$ cat src/rtl/ufm_access_ctrl_pkg.sv
// Shared types for the UFM access controller: sequencer states and UFM opcodes.
package ufm_access_ctrl_pkg;

  typedef enum logic [2:0] {
    ST_INIT  = 3'd0,
    ST_IDLE  = 3'd1,
    ST_ISSUE = 3'd2,
    ST_WAIT  = 3'd3,
    ST_RESP  = 3'd4
  } state_e;

  typedef enum logic [1:0] {
    UFM_OP_READ  = 2'b00,
    UFM_OP_PROG  = 2'b01,
    UFM_OP_ERASE = 2'b10,
    UFM_OP_ILL   = 2'b11
  } ufm_op_e;

endpackage

$ cat src/rtl/ufm_rr_arb.sv
// Two-way round-robin arbiter; the registered pointer remembers the port granted last.
module ufm_rr_arb (
  input  logic       clk,
  input  logic       rst,
  input  logic [1:0] req_i,
  input  logic       take_i,
  output logic       valid_o,
  output logic       sel_o
);

  logic lastGnt_q;

  // On contention the port that was not served last wins; reset favours port 0.
  always_comb begin
    valid_o = |req_i;
    if (&req_i) begin
      sel_o = ~lastGnt_q;
    end else begin
      sel_o = req_i[1];
    end
  end

  always_ff @(posedge clk or posedge rst) begin
    if (rst) begin
      lastGnt_q <= 1'b1;
    end else if (take_i) begin
      lastGnt_q <= sel_o;
    end
  end

endmodule

$ cat src/rtl/ufm_access_ctrl.sv
// Two-port arbiter/sequencer for the ALTUFM parallel interface with per-operation timeout.
// Define UFM_VERIFY_EN to add an automatic read-back check after every program operation.
module ufm_access_ctrl
  import ufm_access_ctrl_pkg::*;
#(
  parameter int ADDR_W     = 9,
  parameter int DATA_W     = 16,
  parameter int STROBE_CYC = 2,
  parameter int TIMEOUT    = 4096
) (
  input  logic              clk,
  input  logic              rst,
  input  logic              r0_req,
  input  logic [1:0]        r0_op,
  input  logic [ADDR_W-1:0] r0_addr,
  input  logic [DATA_W-1:0] r0_wdata,
  output logic              r0_gnt,
  output logic              r0_done,
  output logic              r0_err,
  output logic [DATA_W-1:0] r0_rdata,
  input  logic              r1_req,
  input  logic [1:0]        r1_op,
  input  logic [ADDR_W-1:0] r1_addr,
  input  logic [DATA_W-1:0] r1_wdata,
  output logic              r1_gnt,
  output logic              r1_done,
  output logic              r1_err,
  output logic [DATA_W-1:0] r1_rdata,
  output logic [ADDR_W-1:0] ufm_addr,
  output logic [DATA_W-1:0] ufm_datain,
  output logic              ufm_nread,
  output logic              ufm_nprogram,
  output logic              ufm_nerase,
  input  logic [DATA_W-1:0] ufm_dataout,
  input  logic              ufm_nbusy,
  input  logic              ufm_data_valid,
  output logic              busy
);

  localparam int TMO_W = $clog2(TIMEOUT + 1);
  localparam logic [TMO_W-1:0] TMO_LAST  = TMO_W'(TIMEOUT - 1);
  localparam logic [3:0]       STRB_LAST = 4'(STROBE_CYC);

  state_e            state_q, state_d;
  ufm_op_e           op_q, op_d;
  logic              owner_q, owner_d;
  logic [ADDR_W-1:0] addr_q, addr_d;
  logic [DATA_W-1:0] wdata_q, wdata_d;
  logic [3:0]        strbCnt_q, strbCnt_d;
  logic [TMO_W-1:0]  tmoCnt_q, tmoCnt_d;
  logic              seenBusy_q, seenBusy_d;
  logic              verify_q, verify_d;
  logic              nRead_q, nRead_d;
  logic              nProg_q, nProg_d;
  logic              nErase_q, nErase_d;
  logic [1:0]        gnt_q, gnt_d;
  logic [1:0]        done_q, done_d;
  logic [1:0]        err_q, err_d;
  logic [DATA_W-1:0] rdata0_q, rdata0_d;
  logic [DATA_W-1:0] rdata1_q, rdata1_d;
  logic              arbValid, arbSel, arbTake, tmoRun;

  ufm_rr_arb u_arb (
    .clk     (clk),
    .rst     (rst),
    .req_i   ({r1_req, r0_req}),
    .take_i  (arbTake),
    .valid_o (arbValid),
    .sel_o   (arbSel)
  );

  always_comb begin
    state_d    = state_q;
    op_d       = op_q;
    owner_d    = owner_q;
    addr_d     = addr_q;
    wdata_d    = wdata_q;
    strbCnt_d  = strbCnt_q;
    tmoCnt_d   = tmoCnt_q;
    seenBusy_d = seenBusy_q;
    verify_d   = verify_q;
    nRead_d    = 1'b1;
    nProg_d    = 1'b1;
    nErase_d   = 1'b1;
    gnt_d      = 2'b00;
    done_d     = 2'b00;
    err_d      = 2'b00;
    rdata0_d   = rdata0_q;
    rdata1_d   = rdata1_q;
    arbTake    = 1'b0;

    // The timeout window opens on the first strobe-low cycle and covers the whole wait.
    tmoRun = ((state_q == ST_ISSUE) && (strbCnt_q != 4'd0)) ||
             ((state_q == ST_WAIT) && (op_q != UFM_OP_ILL));
    if (tmoRun) begin
      tmoCnt_d = tmoCnt_q + TMO_W'(1);
      if (!ufm_nbusy) begin
        seenBusy_d = 1'b1;
      end
    end

    case (state_q)
      ST_INIT: begin
        if (ufm_nbusy) begin
          state_d = ST_IDLE;
        end
      end
      ST_IDLE: begin
        if (arbValid) begin
          arbTake        = 1'b1;
          owner_d        = arbSel;
          op_d           = arbSel ? ufm_op_e'(r1_op) : ufm_op_e'(r0_op);
          addr_d         = arbSel ? r1_addr : r0_addr;
          wdata_d        = arbSel ? r1_wdata : r0_wdata;
          gnt_d[arbSel]  = 1'b1;
          strbCnt_d      = 4'd0;
          tmoCnt_d       = '0;
          seenBusy_d     = 1'b0;
          verify_d       = 1'b0;
          state_d        = (op_d == UFM_OP_ILL) ? ST_WAIT : ST_ISSUE;
        end
      end
      ST_ISSUE: begin
        // First ISSUE cycle is address setup with strobes high, then STROBE_CYC low cycles.
        if (strbCnt_q == STRB_LAST) begin
          state_d = ST_WAIT;
        end else begin
          strbCnt_d = strbCnt_q + 4'd1;
          if (verify_q || (op_q == UFM_OP_READ)) begin
            nRead_d = 1'b0;
          end else if (op_q == UFM_OP_PROG) begin
            nProg_d = 1'b0;
          end else begin
            nErase_d = 1'b0;
          end
        end
      end
      ST_WAIT: begin
        if (op_q == UFM_OP_ILL) begin
          done_d[owner_q] = 1'b1;
          err_d[owner_q]  = 1'b1;
          state_d         = ST_RESP;
        end else if (verify_q || (op_q == UFM_OP_READ)) begin
          if (ufm_data_valid) begin
            if (owner_q) begin
              rdata1_d = ufm_dataout;
            end else begin
              rdata0_d = ufm_dataout;
            end
            done_d[owner_q] = 1'b1;
            err_d[owner_q]  = verify_q && (ufm_dataout != wdata_q);
            state_d         = ST_RESP;
          end
        end else if (seenBusy_q && ufm_nbusy) begin
`ifdef UFM_VERIFY_EN
          if (op_q == UFM_OP_PROG) begin
            verify_d   = 1'b1;
            strbCnt_d  = 4'd0;
            tmoCnt_d   = '0;
            seenBusy_d = 1'b0;
            state_d    = ST_ISSUE;
          end else begin
            done_d[owner_q] = 1'b1;
            state_d         = ST_RESP;
          end
`else
          done_d[owner_q] = 1'b1;
          state_d         = ST_RESP;
`endif
        end
      end
      ST_RESP: begin
        verify_d = 1'b0;
        state_d  = ST_IDLE;
      end
      default: begin
        state_d = ST_INIT;
      end
    endcase

    // A stalled flash may still be busy, so a timeout returns to INIT rather than IDLE.
    if (tmoRun && (tmoCnt_q == TMO_LAST) && (state_d == state_q)) begin
      done_d[owner_q] = 1'b1;
      err_d[owner_q]  = 1'b1;
      nRead_d         = 1'b1;
      nProg_d         = 1'b1;
      nErase_d        = 1'b1;
      state_d         = ST_INIT;
    end
  end

  always_ff @(posedge clk or posedge rst) begin
    if (rst) begin
      state_q    <= ST_INIT;
      op_q       <= UFM_OP_READ;
      owner_q    <= 1'b0;
      addr_q     <= '0;
      wdata_q    <= '0;
      strbCnt_q  <= 4'd0;
      tmoCnt_q   <= '0;
      seenBusy_q <= 1'b0;
      verify_q   <= 1'b0;
      nRead_q    <= 1'b1;
      nProg_q    <= 1'b1;
      nErase_q   <= 1'b1;
      gnt_q      <= 2'b00;
      done_q     <= 2'b00;
      err_q      <= 2'b00;
      rdata0_q   <= '0;
      rdata1_q   <= '0;
    end else begin
      state_q    <= state_d;
      op_q       <= op_d;
      owner_q    <= owner_d;
      addr_q     <= addr_d;
      wdata_q    <= wdata_d;
      strbCnt_q  <= strbCnt_d;
      tmoCnt_q   <= tmoCnt_d;
      seenBusy_q <= seenBusy_d;
      verify_q   <= verify_d;
      nRead_q    <= nRead_d;
      nProg_q    <= nProg_d;
      nErase_q   <= nErase_d;
      gnt_q      <= gnt_d;
      done_q     <= done_d;
      err_q      <= err_d;
      rdata0_q   <= rdata0_d;
      rdata1_q   <= rdata1_d;
    end
  end

  assign r0_gnt       = gnt_q[0];
  assign r1_gnt       = gnt_q[1];
  assign r0_done      = done_q[0];
  assign r1_done      = done_q[1];
  assign r0_err       = err_q[0];
  assign r1_err       = err_q[1];
  assign r0_rdata     = rdata0_q;
  assign r1_rdata     = rdata1_q;
  assign ufm_addr     = addr_q;
  assign ufm_datain   = wdata_q;
  assign ufm_nread    = nRead_q;
  assign ufm_nprogram = nProg_q;
  assign ufm_nerase   = nErase_q;
  assign busy         = (state_q != ST_IDLE);

endmodule
$ cat config.mk
export PLATFORM = asap7
export DESIGN_NAME = ufm_access_ctrl
export DESIGN_NICKNAME = d
export VERILOG_FILES = /design/src/rtl/ufm_access_ctrl_pkg.sv /design/src/rtl/ufm_rr_arb.sv /design/src/rtl/ufm_access_ctrl.sv
export SDC_FILE = /design/constraint.sdc
export NUM_CORES = 1
export LEC_CHECK = 0
export BUFFER_PORTS_ARGS = -buffer_cell BUFx2_ASAP7_75t_R
export CORE_ASPECT_RATIO = 1.75
export CORE_MARGIN = 1.2
export CORE_UTILIZATION = 45
export CORNER = TC
export DETAILED_ROUTE_END_ITERATION = 10
export GPL_TIMING_DRIVEN = 1
export PLACE_DENSITY = 0.75
export RECOVER_POWER = 25
export SETUP_SLACK_MARGIN = 40.0
export SYNTH_ARGS = -nofsm -noshare
export SYNTH_HDL_FRONTEND = slang
export SYNTH_SLANG_ARGS = --single-unit
$ cat constraint.sdc
# times in ps, capacitances in fF
create_clock -name clk -period 476 [get_ports clk]
set_input_delay 119 -clock clk [delete_from_list [all_inputs] [get_ports clk]]
set_output_delay 119 -clock clk [all_outputs]
set_load 1 [all_outputs]
==> results.yml, run 1 <==
yosys:
  yosysTopAreaCell: "DFFASRHQNx1_ASAP7_75t_R"
  number_of_instances_in_the_synthesized_netlist: 394
  ys.warnings.count: 1
  synth_sequential_area_ratio: 0.559
  ys_async_sr_fraction: 1.00
  synth-seq-cells: 91
  synthFlopType: "DFFASRHQNx1_ASAP7_75t_R"
  post_synth.cell_area_avg_um2: 0.157
  largest_cells_by_area_after_synthesis: "DFFASRHQNx1_ASAP7_75t_R (56%), AO222x2_ASAP7_75t_R (7.1%), OA21x2_ASAP7_75t_R (6.9%)"
  synth_cell_types: 31
  post_synth_instance_area_um2: 61.7
  synth_largest_type_area_fraction: 0.559
placed_design:
  place.detailed.hpwl_um: 1010
  port_buffers: 142
  worst_slack_at_placement_ps: 147
  place_congestion: 0.535
clock_network:
  post_cts_resized: 0
  cts_buffer_depth: 2
  root_buffer: "BUFx4_ASAP7_75t_R"
  cts_hold_buffers: 0
  cts_htree_levels: 3
  cts.sink_count: 91
  tritoncts: "done"
  insertion_delay_ps: 65
  clk_pin_slew_ps: 30
  cts_inserted_buffers: 9
  buffer_count_from_post_cts_setup_fixing: 0
grt:
  pin_count_of_the_biggest_net_entering_global_routing: 54
  grt-ovfl-total: 0
  global_route_wire_length_before_repair_um: 2090
  grt.total_usage: 0.0791
  vias_in_the_first_global_route: 4498
finish:
  regArea_um2: 34.5
  multi_input_area_um2: 22.1
  num-fill-cells: 709
  antenna_diodes: 0
  layout_area_growth_over_synthesis_pct: 30.6
  drive_gt1_frac: 0.433
  design.final.nets: 702
setup_path:
  critical_path_required_ps: 357
  reg2reg_to: "r0_rdata[1]"
  crit_path_start: "state_q[0]"
  crit_path_start_kind: "flop"
  cp-end-kind: "primary output"
  reg2reg_slack_ps: 160
  cp_max_fo: 6
  critPathCapture: "busy"
  cp.depth: 4
  critical_path.n_buffers_inverters: 3
  critPathSlowestCell: "DFFASRHQNx1_ASAP7_75t_R"
  r2r_cells: 6
  arrival_time_at_the_worst_endpoint_ps: 249
  worst-setup-path-type: "reg -> out"
  critical_path.reg2reg.startpoint: "state_q[2]"
  crit_family: "flip-flops"
  path_common_cell: "INVx1_ASAP7_75t_R"
  cp_cell_sequence: "INVx1, AND3x1, INVx1, BUFx2"
  timing.critical_path.slowest_cell_delay_ps: 81
timing:
  slew_viol_final: 54
  setup_violations: 0
  setup-tns-final_ps: 0
  final-hold-violation-count: 0
  pin_slew_with_the_least_headroom_to_its_limit_ps: 467
  fmax_mhz: 2720
  finClkSkew_ps: 4.56
  rsz0062_at_grt: "false"
  final.period_utilization: 0.773
  setup_slack_ps: 108
  final.min_clock_period_ps: 368
  slew_headroom: -0.459
route:
  first_iter_violations: 123
  drc: 0
  vias: 4407
  vias_per_cell: 5.93
  wirelength_m2_um: 416
  route.detailed.wl_per_inst_um: 1.72
  dr.max_layer_used: "M5"
  m3RoutedLength_um: 639
  postRouteWirelength_um: 1280
  dr.pass1.iters: 4
  detailroute.wirelength.m4_um: 146
  antenna_violating_nets_remaining: 0
floorplan:
  ios: 143
  floorplan.die.width_um: 11.3
  start_util: 0.464
  row_count: 56
  dieHeight_um: 17.9
  fp.coreArea_um2: 133
  dieArea_um2: 201
pwr:
  switching_power_uw: 331
  power_leakage_nw: 52.4
  power.clock.fraction: 0.134
  max-vdd-ir-drop_mv: 2.65
  internal_power_uw: 622
  power.share.switching: 0.347
  power_density_mw_per_mm2: 11800
  sequentialPowerShare: 0.422
  comb_power_share: 0.445
job:
  maxCapViolations: 1
worst_hold_path:
  hp-class: "reg -> reg"
status:
  run_status: "finished with violations"
  failed_checks: "capacitance limit, slew limit"
## layout by cell type, fill, tap and decap left out, drive strengths merged, types with 2 or more instances in the layout
master,count
DFFASRHQN,91
AND3,10
XOR2,6
CKINVDC,3
OR2,2
AO222,25
OR4,8
AO21,13
OA21,42
TIEHI,91
OR3,12
BUF,157
INV,85
AND2,18
OAI21,7
AOI21,4
NOR2,6
OA211,8
NAND2,38
## stage by stage
step | cell area (um2) | power [mW] | cells | util | hold slack [ps]
6_report | 80.6 | 0.953 | 743 | 0.605 | 68.7
3_3_place_gp | 78.4 | 0.827 | 727 | 0.589 | 70.4
5_1_grt | 80.6 | 0.993 | 743 | 0.605 | 64.7
3_5_place_dp | 78.4 | 0.834 | 727 | 0.589 | 70.1
4_1_cts | 80.6 | 0.959 | 743 | 0.606 | 68.9
2_1_floorplan | 65.7 | 0.709 | 484 | - | 68.8
## synth_stat cells, types with 2 or more instances
cell,number
AND3x1_ASAP7_75t_R,10
NAND2x1_ASAP7_75t_R,38
OR4x1_ASAP7_75t_R,5
OR3x1_ASAP7_75t_R,12
NOR2x1_ASAP7_75t_R,5
AO222x2_ASAP7_75t_R,25
AOI21x1_ASAP7_75t_R,4
AND2x2_ASAP7_75t_R,18
BUFx2_ASAP7_75t_R,11
OAI21x1_ASAP7_75t_R,7
BUFx3_ASAP7_75t_R,3
OA211x2_ASAP7_75t_R,8
OR4x2_ASAP7_75t_R,3
OR2x2_ASAP7_75t_R,2
AO21x1_ASAP7_75t_R,12
BUFx4f_ASAP7_75t_R,2
DFFASRHQNx1_ASAP7_75t_R,91
INVx1_ASAP7_75t_R,79
XOR2x2_ASAP7_75t_R,6
OA21x2_ASAP7_75t_R,42
## power groups by stage
stage,Combinational (mW),Clock [mW],Sequential (mW)
CTS,0.427,0.130,0.402
floorplan,0.308,0,0.401
global route,0.449,0.136,0.408
finish,0.424,0.127,0.402
detailed placement,0.426,0,0.408
global placement,0.420,0,0.407
## kinds of logic after synthesis
kind of cell    share of synthesized area
other cells                      0.000709
simple gates                        0.140
xor+xnor                           0.0182
buf+inv                            0.0815
compound gates                      0.200
flops                               0.559
## final cells by class
class / instances / area share
repair buffers: 148 / 0.135
clock buffers: 9 / 0.0114
well taps: 112 / 0.0405
multi-input cells: 204 / 0.275
flip-flops and latches: 91 / 0.428
clock inverters: 7 / 0.0165
tie cells: 91 / 0.0494
inverters: 81 / 0.0445
## flip-flops by register name (all words and copies together), names as in the netlist
| signal | flops |
|---|---|
| err_q | 2 |
| op_q | 2 |
| ufm_nprogram | 1 |
| seenBusy_q | 1 |
| ufm_datain | 16 |
| r1_rdata | 16 |
| done_q | 2 |
| state_q | 3 |
| ufm_nread | 1 |
| ufm_nerase | 1 |
| gnt_q | 2 |
| u_arb.lastGnt_q | 1 |
| r0_rdata | 16 |
| owner_q | 1 |
| ufm_addr | 9 |
| tmoCnt_q | 13 |
| strbCnt_q | 4 |
## worst register-to-register path, stage delays in order (launching register included)
cell                     delay, ps
DFFASRHQNx1_ASAP7_75t_R         84
INVx3_ASAP7_75t_R               20
OR3x1_ASAP7_75t_R               43
OR4x1_ASAP7_75t_R               43
BUFx3_ASAP7_75t_R               46
NAND2x1_ASAP7_75t_R             40
OA21x2_ASAP7_75t_R              25
## routing by layer
layer  track usage  up-vias
M7               0        -
M6               0        0
M5          0.0369        0
M4          0.0409       64
M3           0.160      252
M2           0.152     2402
M1               -     1689
## how the worst min path moves through the flow
stage / startpoint / to / slack [ps] / cells past startpoint
after global placement: r1_rdata[9] / r1_rdata[9] / 70 / 2
after floorplan: tmoCnt_q[4] / tmoCnt_q[4] / 69 / 2
after global routing: ufm_dataout[6] / r1_rdata[6] / 65 / 2
after detailed placement: r1_rdata[9] / r1_rdata[9] / 70 / 2
final: r1_rdata[9] / r1_rdata[9] / 69 / 2
after CTS: r1_rdata[9] / r1_rdata[9] / 69 / 2
Power figures use the tool's default switching activity.
==> inputs of run 2 (changes only) <==
PLACE_DENSITY = 0.73   (was 0.75)
clock period = 390 ps   (was 476 ps; I/O delays follow)
==> run 2 against run 1 <==
- first-iteration DRC count fell by 31%
- the run now ends clean
- routed wire length fell by 2.0%
- power rose by 21%
- final area fell by 1.0%
- sequential power rose by 22%
- cell count fell by 0.13%
==> results.yml, run 2 (synthesis gave the netlist of run 1 again) <==
finish:
  regArea_um2: 34.5
  layout_common_cells: "BUFx2_ASAP7_75t_R (144), DFFASRHQNx1_ASAP7_75t_R (91), TIEHIx1_ASAP7_75t_R (91)"
  num-fill-cells: 733
  antenna_diodes: 0
  layout_commonest_cell: "BUFx2_ASAP7_75t_R"
  final_core_utilization: 0.599
  design.final.nets: 702
  multi_input_area_um2: 22.1
  drive_gt1_frac: 0.432
  layout_area_growth_over_synthesis_pct: 29.2
timing:
  pin_slew_with_the_least_headroom_to_its_limit_ps: 230
  fmax_mhz: 3050
  final.period_utilization: 0.840
  setup_violations: 0
  slew_viol_final: 0
  final-hold-violation-count: 0
  rsz0062_at_grt: "false"
  final.min_clock_period_ps: 328
  slew_headroom: 0.281
  finClkSkew_ps: 5.42
  setup-tns-final_ps: 0
clock_network:
  cts_hold_buffers: 0
  post_cts_resized: 0
  cts_buffer_depth: 2
  clk_pin_slew_ps: 29
  insertion_delay_ps: 66
  tritoncts: "done"
  cts_htree_levels: 3
  buffer_count_from_post_cts_setup_fixing: 0
  cts_inserted_buffers: 9
  root_buffer: "BUFx4_ASAP7_75t_R"
  cts.sink_count: 91
setup_path:
  reg2reg_to: "r1_rdata[2]"
  cp.depth: 4
  timing.critical_path.slowest_cell_delay_ps: 69
  reg2reg_slack_ps: 74
  critical_path.n_buffers_inverters: 3
  crit_path_start: "state_q[0]"
  arrival_time_at_the_worst_endpoint_ps: 230
  worst-setup-path-type: "reg -> out"
  critPathCapture: "busy"
  critical_path_required_ps: 293
  crit_family: "flip-flops"
  critical_path.reg2reg.startpoint: "state_q[2]"
  cp-end-kind: "primary output"
  path_common_cell: "INVx1_ASAP7_75t_R"
  critPathSlowestCell: "DFFASRHQNx1_ASAP7_75t_R"
  r2r_cells: 6
  cp_max_fo: 4
  crit_path_start_kind: "flop"
  cp_cell_sequence: "INVx1, AND3x1, INVx1, BUFx2"
placed_design:
  port_buffers: 142
  place_congestion: 0.528
  place.detailed.hpwl_um: 995
floorplan:
  fp.coreArea_um2: 133
  dieArea_um2: 201
  ios: 143
  dieHeight_um: 17.9
  start_util: 0.464
  row_count: 56
  floorplan.die.width_um: 11.3
worst_hold_path:
  hp-class: "in -> reg"
route:
  dr.max_layer_used: "M5"
  detailroute.wirelength.m4_um: 144
  m3RoutedLength_um: 636
  drc: 0
  vias: 4408
  vias_per_cell: 5.94
  dr.pass1.iters: 3
  first_iter_violations: 85
  route.detailed.wl_per_inst_um: 1.69
  postRouteWirelength_um: 1250
  wirelength_m2_um: 409
  antenna_violating_nets_remaining: 0
grt:
  grt.total_usage: 0.0791
  global_route_wire_length_before_repair_um: 2080
  vias_in_the_first_global_route: 4442
  pin_count_of_the_biggest_net_entering_global_routing: 46
  grt-ovfl-total: 0
status:
  run_status: "complete, no violations"
pwr:
  max-vdd-ir-drop_mv: 3.25
  power_leakage_nw: 52.1
  power_density_mw_per_mm2: 14400
job:
  maxCapViolations: 0
==> run 2: cell types whose count changed in the layout (fill, tap and decap cells not counted), sizes merged <==
| cell | change |
|---|---|
| CKINVDC | -3 |
| INV | +2 |
==> run 2: worst min-delay path by stage <==
stage                         from       endpoint  slack [ps]  depth (start not counted)
finish              ufm_dataout[6]    r1_rdata[6]          51                          2
floorplan              tmoCnt_q[4]    tmoCnt_q[4]          69                          2
detailed placement     r0_rdata[6]    r0_rdata[6]          70                          2
CTS                            rst  ufm_datain[3]          45                          2
global placement       r0_rdata[4]    r0_rdata[4]          70                          2
global route        ufm_dataout[9]    r0_rdata[9]          46                          2
==> run 2: power breakdown <==
part | leakage [nW] | internal (mW) | switching (mW) | total [mW]
Clock | 1.66 | 0.0494 | 0.0941 | 0.143
Sequential | 15.8 | 0.416 | 0.0739 | 0.489
Combinational | 34.6 | 0.291 | 0.227 | 0.517
Total | 52.1 | 0.755 | 0.395 | 1.15
==> run 2: through the flow <==
step / worst slack, ps / total power [mW] / cells / hold slack, ps / cell area (um2)
2_1_floorplan: 112 / 0.865 / 484 / 68.8 / 65.7
5_1_grt: 54.7 / 1.20 / 742 / 46.0 / 79.7
3_5_place_dp: 65.6 / 1.02 / 726 / 70.1 / 78.3
4_1_cts: 45.1 / 1.16 / 741 / 44.9 / 79.8
6_report: 62.2 / 1.15 / 742 / 50.8 / 79.7
3_3_place_gp: 69.4 / 1.01 / 726 / 70.0 / 78.3
==> run 2: layout make-up <==
| type | instances | area share |
|---|---|---|
| tap | 112 | 0.0410 |
| multi-input combinational | 204 | 0.278 |
| inverter | 81 | 0.0450 |
| tie | 91 | 0.0499 |
| clock buffer | 9 | 0.0115 |
| timing repair buffer | 148 | 0.136 |
| clock inverter | 6 | 0.00640 |
| sequential | 91 | 0.433 |
==> run 2: routing by layer <==
metal  GRT usage  vias up
M2         0.156     2384
M3         0.162      273
M7             0        -
M5        0.0312        0
M4        0.0391       63
M1             -     1688
M6             0        0
==> inputs of run 3 (changes only) <==
clock period = 310 ps   (was 390 ps; I/O delays follow)
==> run 3 against run 2 <==
- clock power is 45% higher
- clock skew is 0.14 ps higher
- count of clock-buffer cells in the layout increased by 3
- largest cell class unchanged
- critical path depth up 2
- hold slack worse by 19 ps
- sequential share of layout area decreased by 2.0 points
- routed wire length grew 10%
- critical path type is now reg -> reg
- power rose by 34%
==> results.yml, run 3 (synthesis gave the netlist of run 1 again) <==
finish:
  layout.cells.non_filler: 771
  design.final.nets: 730
  layout_commonest_cell: "BUFx2_ASAP7_75t_R"
  antenna_diodes: 0
  layout_common_cells: "BUFx2_ASAP7_75t_R (145), DFFASRHQNx1_ASAP7_75t_R (91), TIEHIx1_ASAP7_75t_R (91)"
  drive_gt1_frac: 0.473
  layout_area_growth_over_synthesis_pct: 35.6
  num-fill-cells: 702
clock_network:
  root_buffer: "BUFx4_ASAP7_75t_R"
  cts_inserted_buffers: 9
  cts.sink_count: 91
  tritoncts: "done"
  insertion_delay_ps: 66
  cts_buffer_depth: 2
  clk_pin_slew_ps: 28
  cts_htree_levels: 3
pwr:
  power_leakage_nw: 58.8
  power_density_mw_per_mm2: 18500
  max-vdd-ir-drop_mv: 4.39
timing:
  rsz0062_at_grt: "true"
  final.period_utilization: 0.923
  final-hold-violation-count: 0
  fmax_mhz: 3490
  pin_slew_with_the_least_headroom_to_its_limit_ps: 259
  setup-tns-final_ps: 0
  setup_violations: 0
  slew_headroom: 0.189
  final.min_clock_period_ps: 286
  slew_viol_final: 0
  finClkSkew_ps: 5.56
route:
  first_iter_violations: 132
  wirelength_m2_um: 433
  route.detailed.wl_per_inst_um: 1.79
  vias_per_cell: 5.98
  m3RoutedLength_um: 722
  antenna_violating_nets_remaining: 0
  vias: 4613
  detailroute.wirelength.m4_um: 155
  postRouteWirelength_um: 1380
  dr.pass1.iters: 4
  drc: 0
setup_path:
  worst-setup-path-type: "reg -> reg"
  critical_path_required_ps: 359
  cp_max_fo: 32
  timing.critical_path.slowest_cell_delay_ps: 70
  critPathSlowestCell: "DFFASRHQNx1_ASAP7_75t_R"
  crit_path_start_kind: "flop"
  cp-end-kind: "flop"
  cp_cell_sequence: "BUFx3, OR3x1, OR4x1, BUFx10, NAND2x1, OA21x2"
  arrival_time_at_the_worst_endpoint_ps: 335
  reg2reg_slack_ps: 24
status:
  run_status: "complete, no violations"
floorplan:
  fp.coreArea_um2: 133
  floorplan.die.width_um: 11.3
  row_count: 56
  ios: 143
  dieHeight_um: 17.9
  start_util: 0.464
  dieArea_um2: 201
worst_hold_path:
  hp-class: "in -> reg"
job:
  maxCapViolations: 0
grt:
  grt.total_usage: 0.0819
  vias_in_the_first_global_route: 4543
  grt-ovfl-total: 0
  pin_count_of_the_biggest_net_entering_global_routing: 33
  global_route_wire_length_before_repair_um: 2160
placed_design:
  port_buffers: 142
  place_congestion: 0.527
  place.detailed.hpwl_um: 1020
  placedCellCount: 733
## run 3: cell types whose count changed in the layout (fill, tap and decap cells not counted), moves of 3 or more
cell                 delta
BUFx10_ASAP7_75t_R      +3
NAND2x1_ASAP7_75t_R     -4
NAND2x2_ASAP7_75t_R     +4
NOR2x2_ASAP7_75t_R      +3
BUFx3_ASAP7_75t_R      +19
## run 3: path summary, 6_finish.rpt
| kind | from | to | cells after the start |
|---|---|---|---|
| max | state_q[1] | r0_rdata[1] | 6 |
| min | ufm_dataout[4] | r1_rdata[4] | 2 |
| max reg2reg | state_q[1] | r0_rdata[1] | 6 |
| min reg2reg | r1_rdata[15] | r1_rdata[15] | 2 |
| max in group asynchronous | rst | ufm_datain[11] | 3 |
| min in group asynchronous | rst | ufm_datain[1] | 2 |
## run 3: final cells by class
| class | instances | area, um2 | share of cell area |
|---|---|---|---|
| clock buffer | 12 | 1.37 | 0.0164 |
| clock inverter | 4 | 0.394 | 0.00471 |
| inverter | 81 | 3.62 | 0.0432 |
| multi-input combinational | 207 | 23.1 | 0.276 |
| sequential | 91 | 34.5 | 0.412 |
| tap | 112 | 3.27 | 0.0390 |
| tie | 91 | 3.98 | 0.0476 |
| timing repair buffer | 173 | 13.4 | 0.161 |
## run 3: timing repair
item	in CTS	in global routing
gates resized for setup	11	10
endpoints found under the setup margin	69	74
hold buffers	0	0
cloned	1	3
setup buffers	9	9
pin swaps	13	8
## run 3: per-stage QoR
step                power (mW)  setup WS (ps)  utilization  cell area [um2]  hold slack [ps]
floorplan                 1.09           39.6            -             65.7             68.8
global placement          1.28           26.8        0.595             79.2             70.4
detailed placement        1.29           21.5        0.595             79.2             70.7
CTS                       1.52           25.0        0.619             82.3             27.4
global route              1.60           18.5        0.629             83.6             27.4
finish                    1.54           23.9        0.629             83.6             31.8
## run 3: routing by layer
metal	up-vias	part of all wire	track usage
M4	76	0.11	0.0411
M3	304	0.52	0.172
M2	2485	0.31	0.154
M7	-	0	0
M6	0	0	0
M1	1748	-	-
M5	0	0.051	0.0338
## run 3: worst max-delay path: cells and delay by family, from the launching register on
family                 cells  cell delay, ps
buffers and inverters      2              63
AOI/OAI and AO/OA          1              23
DFF                        1              70
and+or+nand+nor            3             101
## run 3: power breakdown
part	switching, mW	internal [mW]
Sequential	0.0820	0.523
Clock	0.120	0.0872
Combinational	0.320	0.412
Total	0.522	1.02
